<file path="src/rtl/dmem_arbiter_if.sv">
// Data-memory master port bundle: req/we/addr/wdata toward the arbiter,
// gnt/rvalid/rdata back to the master. Ports: master and slave modports.
interface dmem_arbiter_if #(
  parameter int ADDR_W = 32,
  parameter int DATA_W = 32
);

  logic              req;
  logic              we;
  logic [ADDR_W-1:0] addr;
  logic [DATA_W-1:0] wdata;
  logic              gnt;
  logic              rvalid;
  logic [DATA_W-1:0] rdata;

  modport master (
    output req,
    output we,
    output addr,
    output wdata,
    input  gnt,
    input  rvalid,
    input  rdata
  );

  modport slave (
    input  req,
    input  we,
    input  addr,
    input  wdata,
    output gnt,
    output rvalid,
    output rdata
  );

endinterface

</file>
<file path="src/rtl/dmem_arbiter.sv">
// Round-robin arbiter sharing one data-RAM port between two masters.
// Ports: clk, rst, m0/m1 slave bundles, ram_en/we/addr/wdata out, ram_rdata in.
module dmem_arbiter #(
  parameter int ADDR_W = 32,
  parameter int DATA_W = 32,
  parameter int RD_LAT = 1
) (
  input  logic              clk,
  input  logic              rst,
  dmem_arbiter_if.slave     m0,
  dmem_arbiter_if.slave     m1,
  output logic              ram_en,
  output logic              ram_we,
  output logic [ADDR_W-1:0] ram_addr,
  output logic [DATA_W-1:0] ram_wdata,
  input  logic [DATA_W-1:0] ram_rdata
);

  typedef enum logic [1:0] {
    IDLE,
    ISSUE,
    WAIT,
    RESP
  } state_t;

  // RD_LAT is legal in 1..4, so the wait counter fits in two bits.
  localparam logic [1:0] CNT_INIT = 2'(RD_LAT - 1);

  state_t            state;
  state_t            state_d;
  logic              sel;
  logic              sel_d;
  logic              pick;
  logic              lat_we;
  logic              last_grant;
  logic [1:0]        cnt;
  logic [ADDR_W-1:0] addr_q;
  logic [DATA_W-1:0] wdata_q;
  logic [DATA_W-1:0] rdata0_q;
  logic [DATA_W-1:0] rdata1_q;
  logic              in_issue;
  logic              in_resp;
  logic              cap;

  assign in_issue = (state == ISSUE);
  assign in_resp  = (state == RESP);
  assign cap      = (state == WAIT) && (cnt == 2'd0);

  // On a tie the master that did not win last time is chosen.
  always_comb begin
    state_d = state;
    pick    = 1'b0;
    sel_d   = sel;
    unique case (state)
      IDLE: begin
        if (m0.req || m1.req) begin
          state_d = ISSUE;
          pick    = 1'b1;
          if (m0.req && m1.req) begin
            sel_d = ~last_grant;
          end else begin
            sel_d = m1.req;
          end
        end
      end
      ISSUE: begin
        state_d = lat_we ? IDLE : WAIT;
      end
      WAIT: begin
        if (cnt == 2'd0) begin
          state_d = RESP;
        end
      end
      RESP: begin
        state_d = IDLE;
      end
      default: begin
        state_d = IDLE;
      end
    endcase
  end

  always_ff @(posedge clk or posedge rst) begin
    if (rst) begin
      state      <= IDLE;
      sel        <= 1'b0;
      lat_we     <= 1'b0;
      addr_q     <= '0;
      wdata_q    <= '0;
      last_grant <= 1'b1;
      cnt        <= 2'd0;
    end else begin
      state <= state_d;
      if (pick) begin
        sel     <= sel_d;
        lat_we  <= sel_d ? m1.we : m0.we;
        addr_q  <= sel_d ? m1.addr : m0.addr;
        wdata_q <= sel_d ? m1.wdata : m0.wdata;
      end
      if (in_issue) begin
        last_grant <= sel;
        cnt        <= CNT_INIT;
      end else if (state == WAIT && cnt != 2'd0) begin
        cnt <= cnt - 2'd1;
      end
    end
  end

  // Each master keeps its last read result until its next read lands.
  always_ff @(posedge clk or posedge rst) begin
    if (rst) begin
      rdata0_q <= '0;
      rdata1_q <= '0;
    end else if (cap) begin
      if (sel) begin
        rdata1_q <= ram_rdata;
      end else begin
        rdata0_q <= ram_rdata;
      end
    end
  end

  assign ram_en    = in_issue;
  assign ram_we    = in_issue && lat_we;
  assign ram_addr  = addr_q;
  assign ram_wdata = wdata_q;

  assign m0.gnt    = in_issue && !sel;
  assign m1.gnt    = in_issue && sel;
  assign m0.rvalid = in_resp && !sel;
  assign m1.rvalid = in_resp && sel;
  assign m0.rdata  = rdata0_q;
  assign m1.rdata  = rdata1_q;

endmodule

</file>
<file path="src/flat_wrapper.sv">
// flat-port wrapper written by rule: the top's interface ports become plain ports
module dmem_arbiter_flat 
#(
  parameter int ADDR_W = 32,
  parameter int DATA_W = 32,
  parameter int RD_LAT = 1
)
  (clk, rst, ram_en, ram_we, ram_addr, ram_wdata, ram_rdata, m0_req, m0_we, m0_addr, m0_wdata, m0_gnt, m0_rvalid, m0_rdata, m1_req, m1_we, m1_addr, m1_wdata, m1_gnt, m1_rvalid, m1_rdata);
  dmem_arbiter_if #(.ADDR_W(ADDR_W), .DATA_W(DATA_W)) m0_i ();
  dmem_arbiter_if #(.ADDR_W(ADDR_W), .DATA_W(DATA_W)) m1_i ();
  input  logic clk;
  input  logic rst;
  output logic ram_en;
  output logic ram_we;
  output logic [ADDR_W-1:0] ram_addr;
  output logic [DATA_W-1:0] ram_wdata;
  input  logic [DATA_W-1:0] ram_rdata;
  input wire logic [$bits(m0_i.req)-1:0] m0_req;
  input wire logic [$bits(m0_i.we)-1:0] m0_we;
  input wire logic [$bits(m0_i.addr)-1:0] m0_addr;
  input wire logic [$bits(m0_i.wdata)-1:0] m0_wdata;
  output wire logic [$bits(m0_i.gnt)-1:0] m0_gnt;
  output wire logic [$bits(m0_i.rvalid)-1:0] m0_rvalid;
  output wire logic [$bits(m0_i.rdata)-1:0] m0_rdata;
  input wire logic [$bits(m1_i.req)-1:0] m1_req;
  input wire logic [$bits(m1_i.we)-1:0] m1_we;
  input wire logic [$bits(m1_i.addr)-1:0] m1_addr;
  input wire logic [$bits(m1_i.wdata)-1:0] m1_wdata;
  output wire logic [$bits(m1_i.gnt)-1:0] m1_gnt;
  output wire logic [$bits(m1_i.rvalid)-1:0] m1_rvalid;
  output wire logic [$bits(m1_i.rdata)-1:0] m1_rdata;
  assign m0_i.req = m0_req;
  assign m0_i.we = m0_we;
  assign m0_i.addr = m0_addr;
  assign m0_i.wdata = m0_wdata;
  assign m0_gnt = m0_i.gnt;
  assign m0_rvalid = m0_i.rvalid;
  assign m0_rdata = m0_i.rdata;
  assign m1_i.req = m1_req;
  assign m1_i.we = m1_we;
  assign m1_i.addr = m1_addr;
  assign m1_i.wdata = m1_wdata;
  assign m1_gnt = m1_i.gnt;
  assign m1_rvalid = m1_i.rvalid;
  assign m1_rdata = m1_i.rdata;
  dmem_arbiter #(.ADDR_W(ADDR_W), .DATA_W(DATA_W), .RD_LAT(RD_LAT)) u_core (.clk(clk), .rst(rst), .m0(m0_i), .m1(m1_i), .ram_en(ram_en), .ram_we(ram_we), .ram_addr(ram_addr), .ram_wdata(ram_wdata), .ram_rdata(ram_rdata));
endmodule
</file>
<file path="config.mk">
export PLATFORM = ihp-sg13g2
export DESIGN_NAME = dmem_arbiter_flat
export DESIGN_NICKNAME = d
export VERILOG_FILES = /design/src/rtl/dmem_arbiter_if.sv /design/src/rtl/dmem_arbiter.sv /design/src/flat_wrapper.sv
export SDC_FILE = /design/constraint.sdc
export NUM_CORES = 1
export LEC_CHECK = 0
export ABC_AREA = 1
export BUFFER_PORTS_ARGS = -buffer_cell sg13g2_buf_2
export CAP_MARGIN = 20
export CORE_MARGIN = 20
export CORE_UTILIZATION = 45
export DETAILED_ROUTE_END_ITERATION = 10
export GPL_TIMING_DRIVEN = 1
export HOLD_SLACK_MARGIN = 0.08
export PLACE_DENSITY = 0.8
export RECOVER_POWER = 100
export SLEW_MARGIN = 20
export SYNTH_ARGS = -nofsm -noshare
export SYNTH_HDL_FRONTEND = slang
export SYNTH_SLANG_ARGS = --single-unit
</file>
<file path="constraint.sdc">
create_clock -name clk -period 2.45 [get_ports clk]
set_input_delay 0 -clock clk [delete_from_list [all_inputs] [get_ports clk]]
set_output_delay 0 -clock clk [all_outputs]
set_load 0.01 [all_outputs]
</file>
<file path="ihp-sg13g2_excerpts/config.mk">
# Some lines of ihp-sg13g2/config.mk
# A value set with ?= is a default, which the design's own settings replace.
export DONT_USE_CELLS += \
sg13g2_lgcp_1 \
sg13g2_sighold \
sg13g2_slgcp_1 \
sg13g2_dfrbp_2
export IO_PLACER_V ?= Metal2
export IO_PLACER_H ?= Metal3
export CORE_MARGIN ?= 17.5
export PLACE_DENSITY ?= 0.65
export MIN_ROUTING_LAYER    ?= Metal2
export MAX_ROUTING_LAYER    ?= Metal5
</file>
<file path="ihp-sg13g2_excerpts/tech.lef">
# Some lines of ihp-sg13g2/lef/sg13g2_tech.lef
LAYER Metal1
  TYPE ROUTING ;
  DIRECTION HORIZONTAL ;
  PITCH 0.42 ;
  WIDTH 0.16 ;
END Metal1
LAYER Metal2
  TYPE ROUTING ;
  DIRECTION VERTICAL ;
  PITCH 0.48 ;
  WIDTH 0.20 ;
END Metal2
LAYER Metal3
  TYPE ROUTING ;
  DIRECTION HORIZONTAL ;
  PITCH 0.42 ;
  WIDTH 0.20 ;
END Metal3
LAYER Metal4
  TYPE ROUTING ;
  DIRECTION VERTICAL ;
  PITCH 0.48 ;
  WIDTH 0.20 ;
END Metal4
LAYER Metal5
  TYPE ROUTING ;
  DIRECTION HORIZONTAL ;
  PITCH 0.42 ;
  WIDTH 0.20 ;
END Metal5
# Some lines of ihp-sg13g2/lef/sg13g2_stdcell.lef
SITE CoreSite
  CLASS CORE ;
  SIZE 0.48 BY 3.78 ;
END CoreSite
</file>
<file path="ihp-sg13g2_excerpts/setRC.tcl">
# Some lines of ihp-sg13g2/setRC.tcl
# Resistance in kohm and capacitance in pF, per um of wire. Final timing uses extracted values instead.
set_layer_rc -layer Metal2 -resistance 2.53519E-03 -capacitance 1.69121E-04
set_layer_rc -layer Metal3 -resistance 1.54329E-03 -capacitance 1.82832E-04
set_layer_rc -layer Metal4 -resistance 6.31424E-04 -capacitance 1.66454E-04
set_layer_rc -layer Metal5 -resistance 6.84051E-04 -capacitance 8.57431E-05
set_wire_rc -signal -resistance 2.07259E-03 -capacitance 1.73072E-04
set_wire_rc -clock -resistance 2.48603E-03 -capacitance 1.44812E-04
</file>
<file path="ihp-sg13g2_excerpts/cells.lib">
/* Parts of the Liberty data used for synthesis and timing (excerpt, values as in the source). It
   holds, for a selection of cell families, the type with the most instances after synthesis (run
   1). It also covers part of the worst setup path after layout (run 1). Delay tables are given for
   some arcs of that path. Further tables are examples, with their first few index points only.
   Other cells, attributes and tables are omitted. */
/* ihp-sg13g2/lib/sg13g2_stdcell_typ_1p20V_25C.lib */
library (sg13g2_stdcell_typ_1p20V_25C) {
  delay_model : table_lookup;
  capacitive_load_unit (1,pf);
  leakage_power_unit : "1pW";
  time_unit : "1ns";
  voltage_unit : "1V";
  nom_temperature : 25;
  nom_voltage : 1.2;
  operating_conditions (sg13g2_stdcell_typ_1p20V_25C) {
    process : 1;
    temperature : 25;
    voltage : 1.2;
  }
  power_lut_template (POWER_7x7ds1) {
    variable_1 : input_transition_time;
    variable_2 : total_output_net_capacitance;
  }
  lu_table_template (TIMING_DELAY_7x7ds1) {
    variable_1 : input_net_transition;
    variable_2 : total_output_net_capacitance;
  }
  power_lut_template (passive_POWER_7x1ds1) {
    variable_1 : input_transition_time;
  }
  cell (sg13g2_dfrbpq_1) {
    area : 48.9888;
    cell_leakage_power : 510.516;
    pin (Q) {
      direction : "output";
      function : "IQ";
      max_capacitance : 0.3;
      timing () {
        related_pin : "CLK";
        timing_sense : non_unate;
        timing_type : rising_edge;
        cell_fall (TIMING_DELAY_7x7ds1) {
          index_1 ("0.0186, 0.0966, 0.174, 0.3294, 0.6408, 1.263, 2.5074");
          index_2 ("0.001, 0.0234, 0.039, 0.0648, 0.108, 0.18, 0.3");
          values ( \
            "0.154285, 0.209118, 0.243731, 0.300859, 0.396453, 0.555453, 0.820278", \
            "0.191894, 0.246853, 0.281603, 0.338701, 0.434144, 0.593605, 0.857955", \
            "0.217177, 0.272107, 0.306819, 0.363899, 0.459339, 0.618299, 0.883161", \
            "0.253708, 0.308658, 0.343414, 0.400468, 0.495945, 0.654813, 0.919667", \
            "0.304544, 0.359502, 0.394272, 0.451322, 0.546755, 0.705678, 0.97054", \
            "0.373717, 0.428682, 0.463415, 0.520528, 0.615938, 0.774976, 1.03977", \
            "0.460282, 0.51517, 0.549932, 0.607023, 0.702482, 0.861511, 1.12629" \
          );
        }
      }
    }
    pin (CLK) {
      direction : "input";
      capacitance : 0.00276968;
      rise_capacitance : 0.00296935;
      fall_capacitance : 0.00253673;
      internal_power () {
        rise_power (passive_POWER_7x1ds1) {
          index_1 ("0.0186, 0.0966, 0.174");
          values ( \
            "0.0110468, 0.0106605, 0.0106869" \
          );
        }
      }
    }
    pin (D) {
      direction : "input";
      capacitance : 0.00141962;
      rise_capacitance : 0.00140953;
      fall_capacitance : 0.00142972;
    }
    pin (RESET_B) {
      direction : "input";
      capacitance : 0.00508666;
      rise_capacitance : 0.00509659;
      fall_capacitance : 0.00507838;
    }
    ff (IQ,IQN) {
      clear : "RESET_B'";
      clocked_on : "CLK";
      next_state : "D";
    }
  }
  cell (sg13g2_inv_1) {
    area : 5.4432;
    cell_leakage_power : 63.0032;
    pin (Y) {
      direction : "output";
      function : "!(A)";
      max_capacitance : 0.3;
    }
    pin (A) {
      direction : "input";
      capacitance : 0.00286745;
      rise_capacitance : 0.0029192;
      fall_capacitance : 0.00281571;
    }
  }
  cell (sg13g2_nand2_1) {
    area : 7.2576;
    cell_leakage_power : 81.2456;
    pin (Y) {
      direction : "output";
      function : "!(A*B)";
      max_capacitance : 0.3;
      timing () {
        related_pin : "A";
        timing_sense : negative_unate;
        timing_type : combinational;
        cell_rise (TIMING_DELAY_7x7ds1) {
          index_1 ("0.0186, 0.0966, 0.174, 0.3294, 0.6408, 1.263, 2.5074");
          index_2 ("0.001, 0.0234, 0.039, 0.0648, 0.108, 0.18, 0.3");
          values ( \
            "0.022718, 0.0868603, 0.130096, 0.20142, 0.320847, 0.520133, 0.85146", \
            "0.0437056, 0.129513, 0.174291, 0.246105, 0.365471, 0.565524, 0.89649", \
            "0.0541793, 0.163308, 0.213434, 0.287968, 0.407899, 0.606988, 0.938816", \
            "0.0673349, 0.215685, 0.278617, 0.36541, 0.493274, 0.695091, 1.0268", \
            "0.0822709, 0.29173, 0.37664, 0.49014, 0.644312, 0.865312, 1.20561", \
            "0.0964593, 0.388683, 0.511224, 0.665425, 0.871485, 1.1448, 1.53076", \
            "0.10454, 0.507495, 0.681373, 0.905076, 1.19194, 1.56387, 2.05647" \
          );
        }
      }
      internal_power () {
        related_pin : "B";
        rise_power (POWER_7x7ds1) {
          index_1 ("0.0186, 0.0966");
          index_2 ("0.001, 0.0234");
          values ( \
            "0.00191815, 0.00206323", \
            "0.00176814, 0.00192937" \
          );
        }
      }
    }
    pin (A) {
      direction : "input";
      capacitance : 0.00288593;
      rise_capacitance : 0.00292764;
      fall_capacitance : 0.00284422;
    }
    pin (B) {
      direction : "input";
      capacitance : 0.00297812;
      rise_capacitance : 0.00309603;
      fall_capacitance : 0.0028602;
    }
  }
}
</file>
-- After elaboration in Yosys (flattened, before gate mapping)
Cells that the tools add are included.
- flip-flop bits (word level): 135
- output and inout bits: 134
- bits of input ports: 166
- $add $sub $neg: 1
- bitwise operators: 2
- equality and inequality tests: 5
- muxes and demuxes: 14
- reductions and logical operators: 17
- operators with widths (cell ; count):
    32-bit 2-to-1 mux ; 2
    2-bit 2-to-1 mux ; 5
    1-bit logical AND ; 8
    2-bit one-hot mux with 4 select lines ; 1
    1-bit 2-to-1 mux ; 6
    2-bit AND reduction ; 3
    2-bit == test, second input constant ; 2
    2-bit logical NOT ; 2
    2-bit by 1-bit != test with 1-bit output, second input constant ; 2
    2-bit nonzero test ; 2
    2-bit by 1-bit == test with 1-bit output, second input constant ; 1
    1-bit NOT ; 2
    2-bit by 1-bit subtractor with 2-bit output, second input constant ; 1
    1-bit logical NOT ; 1
    1-bit logical OR ; 1

-- Longest topological paths before layout
Gate-level depths: netlist (run 1).
- word-level depth: 5
- depth in mapped cells: 11

-- Worst setup path before layout (run 1)
No wires, ideal clock.
- path type: register to register
- from: register u_core.state[1]
- to: register u_core.wdata_q[23] (netlist: u_core.ram_wdata[23])
- clock period less this slack: 888 ps
- arrival: 771 ps
- cell stages (with the launch flop): 11
- slack: 1562 ps
- buffers on the path: 3
- cell sequence: dfrbpq_1 nor2_2 nand2_1 buf_4 nand2_1 nand2_2 buf_8 buf_16 nand2_2 nand2_1 nand2_1
- word-level cells in the longest chain between the ends: 3
- RTL lines (item ; line ; text):
    from (decl) ; dmem_arbiter.sv:29 ; state_t state;
    from (signal assigned) ; dmem_arbiter.sv:93 ; state <= state_d;
    2-bit logical NOT * ; dmem_arbiter.sv:54 ; unique case (state)
    1-bit 2-to-1 mux ; dmem_arbiter.sv:54 ;
    32-bit 2-to-1 mux ; dmem_arbiter.sv:98 ; wdata_q <= sel_d ? m1.wdata : m0.wdata;
    to (signal assigned) ; dmem_arbiter.sv:98 ;
    to (decl) ; dmem_arbiter.sv:38 ; logic [DATA_W-1:0] wdata_q;
Every way passes the cells marked *; elsewhere a longest branch is shown, timed or not.
A chain may end at the register's enable or synchronous reset.

-- Worst setup path in the final report (run 1)
Same ends and word-level chain as after synthesis.

-- Cells and area after synthesis (run 1), for the excerpt's cell types
- cells by type (library cell ; count ; area of all instances (µm²)):
    nand2_1 ; 292 ; 2119.2
    inv_1 ; 171 ; 930.8
    dfrbpq_1 ; 135 ; 6613.5
    other types (14) ; 233 ; 2416.8
    all cells ; 831 ; 12080.3

-- Slew, load and delay along the final worst setup path (run 1)
With extracted wires. A load is pins plus wire; the timer also models wire resistance, so a delay can differ from the table's value at that load.
- path type: register to register
- launch clock arrival: 0.3644 ns
- arc by arc (library cell ; pins ; edge in and out ; wire delay to the input (ns) ; input slew (ns) ; output load (pF) ; arc delay (ns) ; output arrival (ns)):
    dfrbpq_1 ; CLK->Q ; rise->fall ; 0.0000 ; 0.0250 ; 0.0159 ; 0.1937 ; 0.5582
    nor2_2 ; A->Y ; fall->rise ; 0.0003 ; 0.0568 ; 0.0080 ; 0.0728 ; 0.6312
    nand3_1 ; B->Y ; rise->fall ; 0.0001 ; 0.0542 ; 0.0398 ; 0.3016 ; 0.9329
    nand2_2 ; B->Y ; fall->rise ; 0.0007 ; 0.3392 ; 0.0351 ; 0.1869 ; 1.1204
    buf_1 ; A->X ; rise->rise ; 0.0002 ; 0.1492 ; 0.0352 ; 0.1964 ; 1.3170
    buf_1 ; A->X ; rise->rise ; 0.0004 ; 0.1493 ; 0.0489 ; 0.2348 ; 1.5522
    nand2_1 ; A->Y ; rise->fall ; 0.0003 ; 0.2040 ; 0.0034 ; 0.0848 ; 1.6373
    nand2_1 ; A->Y ; fall->rise ; 0.0000 ; 0.0623 ; 0.0046 ; 0.0467 ; 1.6840
    dlygate4sd3_1 ; A->X ; rise->rise ; 0.0001 ; 0.0427 ; 0.0049 ; 0.3713 ; 2.0553
    nand2_1 ; A->Y ; rise->fall ; 0.0001 ; 0.0413 ; 0.0034 ; 0.0475 ; 2.1029
    dlygate4sd3_1 ; A->X ; fall->fall ; 0.0000 ; 0.0353 ; 0.0033 ; 0.3762 ; 2.4791
- arrival: 2.4792 ns
- data required time: 2.6995 ns
- slack: 0.2204 ns

==> results.md, run 1 <==
* Post-Syn Nets at 997
* Synth Warn # at 1
* Post-CTS setup buffer count at 0
* Synth top cells by count: nand2_1, inv_1, dfrbpq_1
* Initial drt markers at 547
* Largest family of logic cells by synthesized area: simple AND/OR/NAND/NOR gates
* Max-fanout violation count at 1
* Setup tns final at 0 ps
* Total Routed Length at 38500 um
* Vias in the first global route at 7701
* Fin Clk Skew at 5.39 ps
* Leakage at 636 nW
* Worst slack, placed at 928 ps
* DRC errors left at 0
* Sequential share of the synthesized area at 0.547
* Initial Util at 0.465
* Grt total ovfl at 0
* Worst-path clk slew at 30 ps
* Most common cell in the netlist: nand2_1
* Hold path start: m1_req
* Via-to-Cell Ratio at 5.58
* Critical Path Fanout Max at 8
* Clk buf depth at 3
* Reg2Reg Depth at 10
* Reg power frac at 0.439
* WHS Path Cells at 3
* Core area at 26000 um^2
* Failing checks: fanout limit
* Tcrit/Tclk final at 0.910
* Pwr dens at 595 nW/um^2
* Reg-to-reg critical path endpoint: u_core.ram_wdata[23]$_DFFE_PP0P_
* Switch Pwr at 3.15 mW
* Die width at 204 um
* Critical path class: register to register
* Fillers at 1137
* CP endpoint kind: register
* Die ar. at 41600 um^2
* IO buf count at 299
* CP required at 2700 ps
* Share of cells above drive strength 1 at 0.170
* Flops & latches, synth at 135
* Post-Syn Area at 12100 um^2
* Row count at 42
* Reg2reg setup slack at 220 ps
* CTS tree: built
* Slew at the pin closest to its max-slew limit at 420 ps
* RSZ-0062 raised after global routing: false
* Most used flip-flop cell after synthesis: dfrbpq_1
* Area contributors post-synth: dfrbpq_1, nand2_1, inv_1
* Routability cong. at 0.600
* H-tree depth at 5
* Dpl hpwl at 25100 um
* Die Y at 204 um
* Post-CTS Resized at 0
* Routed len/inst at 27.7 um
* Hold Vio Cnt, Final at 0
* Max_slew headroom at 0.832
* Simple-gate portion of the synthesized area at 0.223
* Max Clock Freq at 0.449 GHz
* Xor-xnor portion of the synthesized cell area at 0
* Ports at 300
* CTS buffer count at 49
* Distinct cell type count after synthesis at 17
* Clock Latency Late Sink at 370 ps
* Area Growth Syn to Fin at 54.7%
* Sw frac at 0.283
* Worst vdd ir at 0.0124 V
* Compound-gate portion of the synthesized area at 0.0991
* Antenna Cells at 0
* Hold EP: u_core.sel$_DFFE_PP0P_
* Maxcap violations at 0
* Top cell type's share of synthesized area at 0.547
* Final setup viols at 0
* Final Worst Setup Slack at 220 ps
* Logic pwr share at 0.313
* Via count at 7755
* Internal power component at 7.98 mW
* Run status: finished, violations left
* Mux cell area share after synthesis at 0
* Initial antenna violation count at 0
* Tmin final at 2230 ps
* Initial DRT Pass Iterations at 5
* Sink Count at 135
* DRT antenna net count at 0
* Largest net degree at the start of global routing at 17
* Count of final max-slew check failures at 0
* CTS Root Cell: buf_8
* Clock share of power at 0.249
* CP startpoint kind: register
* Syn Area/Cell at 14.5 um^2
* Launching point of the worst reg2reg path: u_core.state[1]$_DFFE_PP0P_
* Hold Path Class: input port to register
* Top cell type by total area after synthesis: dfrbpq_1
* All-Layer GR Usage at 0.122
* Mapped Cells at 831
* CP arrival at 2480 ps
* Global-route wire length before repair at 57200 um
* Final #Nets at 1552
* N_taps at 0
layout make-up:
class	count	area, um^2	share of cell area
clock buffer	49	1500	0.0805
clock inverter	7	38.1	0.00204
inverter	172	938	0.0502
multi-input combinational	480	3810	0.204
sequential	135	6610	0.354
timing repair buffer	548	5780	0.310
cell usage in the layout, fill, tap and decap left out:
cell type,Yosys,layout
nor2b_1,1,1
buf_1,16,216
a21oi_1,54,54
nor3_1,2,2
buf_8,2,33
buf_2,6,166
dfrbpq_1,135,135
inv_1,171,178
nand2_2,42,19
dlygate4sd3_1,0,166
nand3_1,5,5
nor2_2,2,1
o21ai_1,78,78
nand2_1,292,315
nor2_1,4,5
buf_16,4,16
inv_2,1,1
worst max-delay path: stages (launching register included):
cell           delay [ps]
dfrbpq_1              190
nor2_2                 70
nand3_1               300
nand2_2               190
buf_1                 200
buf_1                 230
nand2_1                80
nand2_1                50
dlygate4sd3_1         370
nand2_1                50
dlygate4sd3_1         380
sequential cells by signal, indices dropped and copies added (netlist names):
name	cells
u_core.state	2
u_core.last_grant	1
u_core.m0.rdata	32
u_core.ram_addr	32
u_core.m1.rdata	32
u_core.sel	1
u_core.lat_we	1
u_core.ram_wdata	32
u_core.cnt	2
how the worst max path moves through the flow:
stage                           startpoint                          endpoint  slack, ps  cells after the start
6_report       u_core.state[1]$_DFFE_PP0P_  u_core.ram_wdata[23]$_DFFE_PP0P_        220                     10
5_1_grt        u_core.state[1]$_DFFE_PP0P_  u_core.ram_wdata[23]$_DFFE_PP0P_         60                     10
4_1_cts        u_core.state[1]$_DFFE_PP0P_  u_core.ram_wdata[23]$_DFFE_PP0P_        240                     10
3_5_place_dp   u_core.state[1]$_DFFE_PP0P_   u_core.ram_addr[31]$_DFFE_PP0P_        930                      8
3_3_place_gp   u_core.state[0]$_DFFE_PP0P_    u_core.ram_addr[9]$_DFFE_PP0P_       1050                      8
2_1_floorplan                          rst         u_core.cnt[0]$_DFFE_PP0P_       1060                      1
what timing repair did:
item,4_1_cts,5_1_grt
endpoints found under the hold margin,135,0
endpoints found under the setup margin,0,0
hold buffers,166,0
logic make-up (layout without fill, tap and decap cells):
group | after synthesis | in the layout
buf+inv | 216 | 776
simple gates | 348 | 348
flops | 135 | 135
compound gates | 132 | 132
layer usage:
metal / global-route usage / wire length [um] / part of all wire
Metal2: 0.335 / 20900 / 0.54
Metal3: 0.152 / 13700 / 0.36
Metal4: 0.0246 / 3930 / 0.10
Metal5: 0 / 8 / 0.00021
metrics by stage:
step / cells / hold WS (ps) / total power, mW / cell area [um^2] / utilization
2_1_floorplan: 831 / 124 / 6.63 / 12100 / -
3_3_place_gp: 1169 / 194 / 7.77 / 14800 / 0.568
3_5_place_dp: 1169 / 199 / 7.86 / 14800 / 0.568
4_1_cts: 1391 / 89.9 / 11.2 / 19000 / 0.732
5_1_grt: 1391 / 104 / 11.7 / 18700 / 0.719
6_report: 1391 / 90.6 / 11.1 / 18700 / 0.719
power groups by stage:
stage	Combinational (mW)	Sequential (mW)	Clock (mW)
final	3.48	4.88	2.77
after global routing	3.83	4.95	2.89
after CTS	3.59	4.87	2.77
after detailed placement	2.99	4.88	0
after global placement	2.91	4.86	0
after floorplan	1.61	5.02	0
(Power assumes the default switching activity.)
==> run 2: changes to the inputs <==
--- a/config.mk
+++ b/config.mk
@@ -8,6 +8,7 @@
 export ABC_AREA = 1
 export BUFFER_PORTS_ARGS = -buffer_cell sg13g2_buf_2
 export CAP_MARGIN = 20
+export CORE_ASPECT_RATIO = 1.75
 export CORE_MARGIN = 20
 export CORE_UTILIZATION = 45
 export DETAILED_ROUTE_END_ITERATION = 10
==> run 2 against run 1 <==
Against the previous run:
- the run still ends with fanout limit unresolved
- via count is 2.0% higher
- worst setup slack gained 79 ps
- sequential power about the same
- cell count barely moved
- sequential share of layout area is 0.086 points higher
- fmax is 3.7% higher
- highest routed layer unchanged
- clock skew is 3.5 ps higher
- critical endpoint is now u_core.ram_wdata[28]$_DFFE_PP0P_
- first-iteration DRC count rose by 18%
- sequential cell count stayed put
- critical path type unchanged
==> results.md, run 2 (synthesis results as in run 1) <==
* CP required at 2690 ps (about the same)
* Hold path start: m0_req
* CP endpoint kind: register
* GRT busiest layer: Metal2
* Final #Nets at 1551 (-0.064%)
* CTS Root Cell: buf_8
* Grt Metal2 use at 0.319 (-0.0162)
* Via count at 7913 (+2.0%)
* DRC errors left at 0 (unchanged)
* Clk buf depth at 3 (unchanged)
* Global-route wire length before repair at 60000 um (+4.8%)
* Dpl hpwl at 24800 um (-1.3%)
* Tmin final at 2150 ps (-79.1 ps)
* Sink Count at 135 (unchanged)
* Internal power component at 7.95 mW (-0.33%)
* Area Growth Syn to Fin at 54.3%
* Reg-to-reg critical path endpoint: u_core.ram_wdata[28]$_DFFE_PP0P_
* CP startpoint kind: register
* Share of cells above drive strength 1 at 0.165 (-0.00491)
* Initial antenna violation count at 0 (unchanged)
* Routed len/inst at 29.1 um (+5.1%)
* DRT antenna net count at 0 (unchanged)
* Hold Vio Cnt, Final at 0 (unchanged)
* Largest net degree at the start of global routing at 17 (unchanged)
* Leakage at 663 nW (+4.3%)
* Launching point of the worst reg2reg path: u_core.state[1]$_DFFE_PP0P_
* Run status: finished, violations left
* Maxcap violations at 0 (unchanged)
* Reg2reg setup slack at 300 ps (+80 ps)
* Hold Path Class: input port to register
* Worst vdd ir at 0.0106 V (-14%)
* Logic pwr share at 0.315 (+0.002)
* Critical path class: register to register
* Routability cong. at 0.637 (+6.2%)
* Vias in the first global route at 7910 (+2.7%)
* Die width at 164 um (-20%)
* Pwr Total at 11.2 mW (+0.72%)
* Clock Latency Late Sink at 370 ps (about the same)
* IO buf count at 299 (unchanged)
* Grt total ovfl at 0 (unchanged)
* Critical Path Fanout Max at 8 (unchanged)
* Via-to-Cell Ratio at 5.69 (+2.1%)
* Ports at 300 (unchanged)
* Initial drt markers at 644 (+18%)
* Row count at 56 (+33%)
* Antenna Cells at 0 (unchanged)
* Failing checks: fanout limit
* Max-fanout violation count at 1 (unchanged)
* Reg power frac at 0.437 (-0.002)
* CTS buffer count at 49 (unchanged)
* CTS tree: built
* Reg2Reg Depth at 10 (unchanged)
* All-Layer GR Usage at 0.129 (+0.00661)
* Worst-path clk slew at 30 ps (about the same)
* Setup tns final at 0 ps (unchanged)
* Initial Util at 0.463 (-0.00226)
* Tcrit/Tclk final at 0.878 (-0.0323)
* Metal4 usage at 0.00887 (-0.0157)
* CP arrival at 2390 ps (-90 ps)
* Max Clock Freq at 0.465 GHz (+3.7%)
* Max_slew headroom at 0.858 (+0.0256)
* Die Y at 257 um (+26%)
* Total Routed Length at 40500 um (+5.1%)
* WHS Path Cells at 6 (+3)
* Most frequent cells in the layout: nand2_1, buf_1, inv_1
* H-tree depth at 5 (unchanged)
* Sw frac at 0.290 (+0.00749)
* Fin Clk Skew at 8.88 ps (+3.49 ps)
* RSZ-0062 raised after global routing: false
* Die ar. at 42100 um^2 (+1.2%)
* Initial DRT Pass Iterations at 4 (-1)
* Clock share of power at 0.248 (about the same)
* Count of final max-slew check failures at 0 (unchanged)
* Core area at 26100 um^2 (+0.49%)
* N_taps at 0 (unchanged)
* Final setup viols at 0 (unchanged)
* Pwr dens at 601 nW/um^2 (+0.97%)
* Hold EP: u_core.ram_addr[10]$_DFFE_PP0P_
* GR Util Metal3 at 0.199 (+0.0473)
* Switch Pwr at 3.25 mW (+3.4%)
* Slew at the pin closest to its max-slew limit at 356 ps (-64.3 ps)
* Most common cell after layout, fill and taps aside: nand2_1
## run 2: cell types whose count changed in the layout (fill, tap and decap cells not counted)
cell           change
buf_1              +1
nor2_1             +1
nand2_1            +6
buf_4              +1
nand2_2            -6
dlygate4sd3_1      -2
buf_2              -1
nor2_2             -1
## run 2: per-layer routing
metal / vias up / wire, um / part of all wire
Metal1: 3700 / - / -
Metal2: 3706 / 18600 / 0.46
Metal3: 499 / 18600 / 0.46
Metal4: 8 / 3210 / 0.079
Metal5: - / 36 / 0.00089
## run 2: layout make-up
| type | instances | area, um^2 |
|---|---|---|
| clock buffer | 49 | 1500 |
| clock inverter | 7 | 38.1 |
| fill | 1073 | 7470 |
| inverter | 172 | 938 |
| multi-input combinational | 480 | 3780 |
| sequential | 135 | 6610 |
| timing repair buffer | 547 | 5760 |
## run 2: power by group through the flow
stage	combinational, mW	sequential [mW]	clock (mW)
floorplan	1.61	5.02	0
global placement	2.92	4.85	0
detailed placement	2.99	4.87	0
CTS	3.56	4.87	2.79
global route	3.85	4.97	2.92
finish	3.52	4.90	2.78
## run 2: worst max path at each step
| stage | from | cells after the start | endpoint |
|---|---|---|---|
| global route | u_core.state[1]$_DFFE_PP0P_ | 10 | u_core.ram_wdata[28]$_DFFE_PP0P_ |
| detailed placement | u_core.state[1]$_DFFE_PP0P_ | 9 | u_core.ram_wdata[26]$_DFFE_PP0P_ |
| global placement | u_core.state[1]$_DFFE_PP0P_ | 9 | u_core.ram_wdata[31]$_DFFE_PP0P_ |
| CTS | u_core.state[1]$_DFFE_PP0P_ | 10 | u_core.ram_wdata[31]$_DFFE_PP0P_ |
| floorplan | rst | 1 | u_core.cnt[0]$_DFFE_PP0P_ |
| finish | u_core.state[1]$_DFFE_PP0P_ | 10 | u_core.ram_wdata[28]$_DFFE_PP0P_ |
## run 2: repair_timing
action | CTS | global route
hold buffers | 164 | 0
setup buffers | 0 | 0
gates resized for setup | 0 | 0
hold endpoints to repair | 141 | 0
## run 2: worst max-delay path, cell delays in order, from the launching register on
cell	delay [ps]
dfrbpq_1	180
nor2_1	90
nand3_1	330
nand2_1	290
buf_1	200
buf_1	170
buf_1	170
nand2_1	80
nand2_1	60
dlygate4sd3_1	390
nand2_1	50
## run 2: through the flow
stage               cells  hold WS [ps]   util  cell area (um^2)  setup slack (ps)
floorplan             831           124      -             12100              1060
global placement     1170           194  0.566             14800               991
detailed placement   1170           197  0.566             14800               938
CTS                  1390          83.4  0.728             19000               576
global route         1390          91.2  0.714             18600               152
finish               1390          76.2  0.714             18600               299
==> run 3: changes to the inputs <==
--- a/config.mk
+++ b/config.mk
@@ -14,6 +14,7 @@
 export DETAILED_ROUTE_END_ITERATION = 10
 export GPL_TIMING_DRIVEN = 1
 export HOLD_SLACK_MARGIN = 0.08
+export MAX_ROUTING_LAYER = Metal4
 export PLACE_DENSITY = 0.8
 export RECOVER_POWER = 100
 export SLEW_MARGIN = 20
==> run 3 against run 2 <==
Against the previous run:
- the flow still finishes with violations (fanout limit)
- largest cell class unchanged
- largest power group unchanged
- clock power is essentially flat
- non-clock buffer count unchanged
- final area about the same
- critical endpoint unchanged
- via count is 0.34% lower
- global-route usage rose by 4.9 points
- highest routed layer is now Metal4
- sequential power hardly changed
- first-iteration DRC count grew 9.9%
- critical path type unchanged
- combinational power barely moved
==> results.md, run 3 (synthesis results as in run 1) <==
* Via count at 7886 (-0.34%)
* Via-to-Cell Ratio at 5.67 (-0.34%)
* Fillers at 1070 (-0.28%)
* Fin area at 18700 um^2 (about the same)
* Grt total ovfl at 0 (unchanged)
* Total Routed Length at 40500 um (+0.15%)
* Most frequent cells in the layout: nand2_1, buf_1, inv_1
* Run status: finished, violations left
* Area occupied by multi-input gates at 3800 um^2 (+0.29%)
* Initial Util at 0.463 (unchanged)
* Row count at 56 (unchanged)
* Register area at 6610 um^2 (unchanged)
* Sink Count at 135 (unchanged)
* Hold Path Class: input port to register
* Final setup viols at 0 (unchanged)
* Reg2Reg Depth at 10 (unchanged)
* CTS Root Cell: buf_8
* Die Y at 257 um (unchanged)
* Pwr dens at 602 nW/um^2 (about the same)
* Critical path class: register to register
* Final Worst Setup Slack at 388 ps (+88.4 ps)
* Tmin final at 2060 ps (-88.4 ps)
* Most common cell after layout, fill and taps aside: nand2_1
* Die width at 164 um (unchanged)
* Hold path start: m0_req
* Launching point of the worst reg2reg path: u_core.state[1]$_DFFE_PP0P_
* Reg2reg setup slack at 390 ps (+90 ps)
* All-Layer GR Usage at 0.178 (+0.0491)
* Tcrit/Tclk final at 0.842 (-0.0361)
* Die ar. at 42100 um^2 (unchanged)
* RSZ-0062 raised after global routing: false
* Clk buf depth at 3 (unchanged)
* Antenna Cells at 0 (unchanged)
* Vias in the first global route at 8000 (+1.1%)
* CP startpoint kind: register
* Critical Path Fanout Max at 8 (unchanged)
* CTS tree: built
* Initial drt markers at 708 (+9.9%)
* Cell Area, Placed at 14800 um^2 (unchanged)
* Count of final max-slew check failures at 0 (unchanged)
* Clock Latency Late Sink at 380 ps (about the same)
* Hold Vio Cnt, Final at 0 (unchanged)
* Core area at 26100 um^2 (unchanged)
* Hold EP: u_core.ram_addr[10]$_DFFE_PP0P_
* Max-fanout violation count at 1 (unchanged)
* DRC errors left at 0 (unchanged)
* Leakage at 663 nW (about the same)
* Final cell count without fillers at 1390 (unchanged)
* N_taps at 0 (unchanged)
* Worst slack, placed at 938 ps (unchanged)
* Global-route wire length before repair at 60200 um (+0.42%)
* Max Clock Freq at 0.485 GHz (+4.3%)
* Fin Clk Skew at 16.9 ps (+8.01 ps)
* Pwr Total at 11.2 mW (+0.16%)
* Reg-to-reg critical path endpoint: u_core.ram_wdata[28]$_DFFE_PP0P_
* Max_slew headroom at 0.868 (+0.0105)
* Utilization after layout at 0.714 (about the same)
* Area Growth Syn to Fin at 54.4% (about the same)
* Final #Nets at 1551 (unchanged)
* Dpl cells at 1170 (unchanged)
* Dpl hpwl at 24800 um (unchanged)
* CP required at 2690 ps (about the same)
* Share of cells above drive strength 1 at 0.168 (+0.00288)
* CTS buffer count at 49 (unchanged)
* Largest net degree at the start of global routing at 17 (unchanged)
* Metal4 routed WL at 3080 um (-4.1%)
* Routability cong. at 0.807 (+27%)
* Initial DRT Pass Iterations at 5 (+1)
* Slew at the pin closest to its max-slew limit at 330 ps (-26.2 ps)
* IO buf count at 299 (unchanged)
* Failing checks: fanout limit
* Setup tns final at 0 ps (unchanged)
* CP arrival at 2300 ps (-90 ps)
* H-tree depth at 5 (unchanged)
* CP endpoint kind: register
* WHS Path Cells at 6 (unchanged)
* Final hold slack at 84.4 ps (+8.19 ps)
* DRT antenna net count at 0 (unchanged)
* Worst-path clk slew at 30 ps (about the same)
* Worst vdd ir at 0.0107 V (+0.46%)
* Ports at 300 (unchanged)
* Routed len/inst at 29.2 um (+0.15%)
* Maxcap violations at 0 (unchanged)
* Initial antenna violation count at 0 (unchanged)
* Metal3 wire length at 18800 um (+0.61%)
* Metal2 wire length at 18700 um (+0.62%)
[run 3: cell count changes in the layout (fill, tap and decap cells not counted)]
cell and delta:
buf_1 -1, buf_2 +1, nand2_2 +3, nand2_1 -3
[run 3: report_power, final]
| group | internal (mW) | switching (mW) | total (mW) |
|---|---|---|---|
| Combinational | 1.51 | 2.02 | 3.54 |
| Clock | 1.94 | 0.846 | 2.79 |
| Sequential | 4.50 | 0.400 | 4.90 |
| Total | 7.95 | 3.27 | 11.2 |
[run 3: layout make-up]
| class | count | share of cell area |
|---|---|---|
| sequential | 135 | 0.355 |
| clock inverter | 7 | 0.00204 |
| clock buffer | 49 | 0.0806 |
| multi-input combinational | 480 | 0.203 |
| inverter | 172 | 0.0503 |
| timing repair buffer | 547 | 0.309 |
[run 3: timing repair]
action | CTS | global route
resized for setup | 0 | 0
hold buffers | 164 | 0
endpoints found under the setup margin | 0 | 0
setup buffers | 0 | 0
endpoints found under the hold margin | 141 | 0
[run 3: per-layer routing]
layer,GRT usage,vias up,share of wire
Metal5,-,-,0
Metal4,0.00919,0,0.076
Metal3,0.200,466,0.46
Metal2,0.318,3719,0.46
Metal1,-,3701,-
[run 3: worst max-delay path by stage]
stage	start	to	slack [ps]	cells past startpoint
5_1_grt	u_core.state[1]$_DFFE_PP0P_	u_core.ram_wdata[28]$_DFFE_PP0P_	190	10
2_1_floorplan	rst	u_core.cnt[0]$_DFFE_PP0P_	1060	1
3_3_place_gp	u_core.state[1]$_DFFE_PP0P_	u_core.ram_wdata[31]$_DFFE_PP0P_	990	9
3_5_place_dp	u_core.state[1]$_DFFE_PP0P_	u_core.ram_wdata[26]$_DFFE_PP0P_	940	9
6_report	u_core.state[1]$_DFFE_PP0P_	u_core.ram_wdata[28]$_DFFE_PP0P_	390	10
4_1_cts	u_core.state[1]$_DFFE_PP0P_	u_core.ram_wdata[31]$_DFFE_PP0P_	580	10
[run 3: worst max-delay path: stages, from the launching register on]
cell	delay [ps]
dfrbpq_1	180
nor2_1	90
nand3_1	310
nand2_1	270
buf_2	180
buf_1	150
buf_1	170
nand2_1	80
nand2_1	60
dlygate4sd3_1	390
nand2_1	50
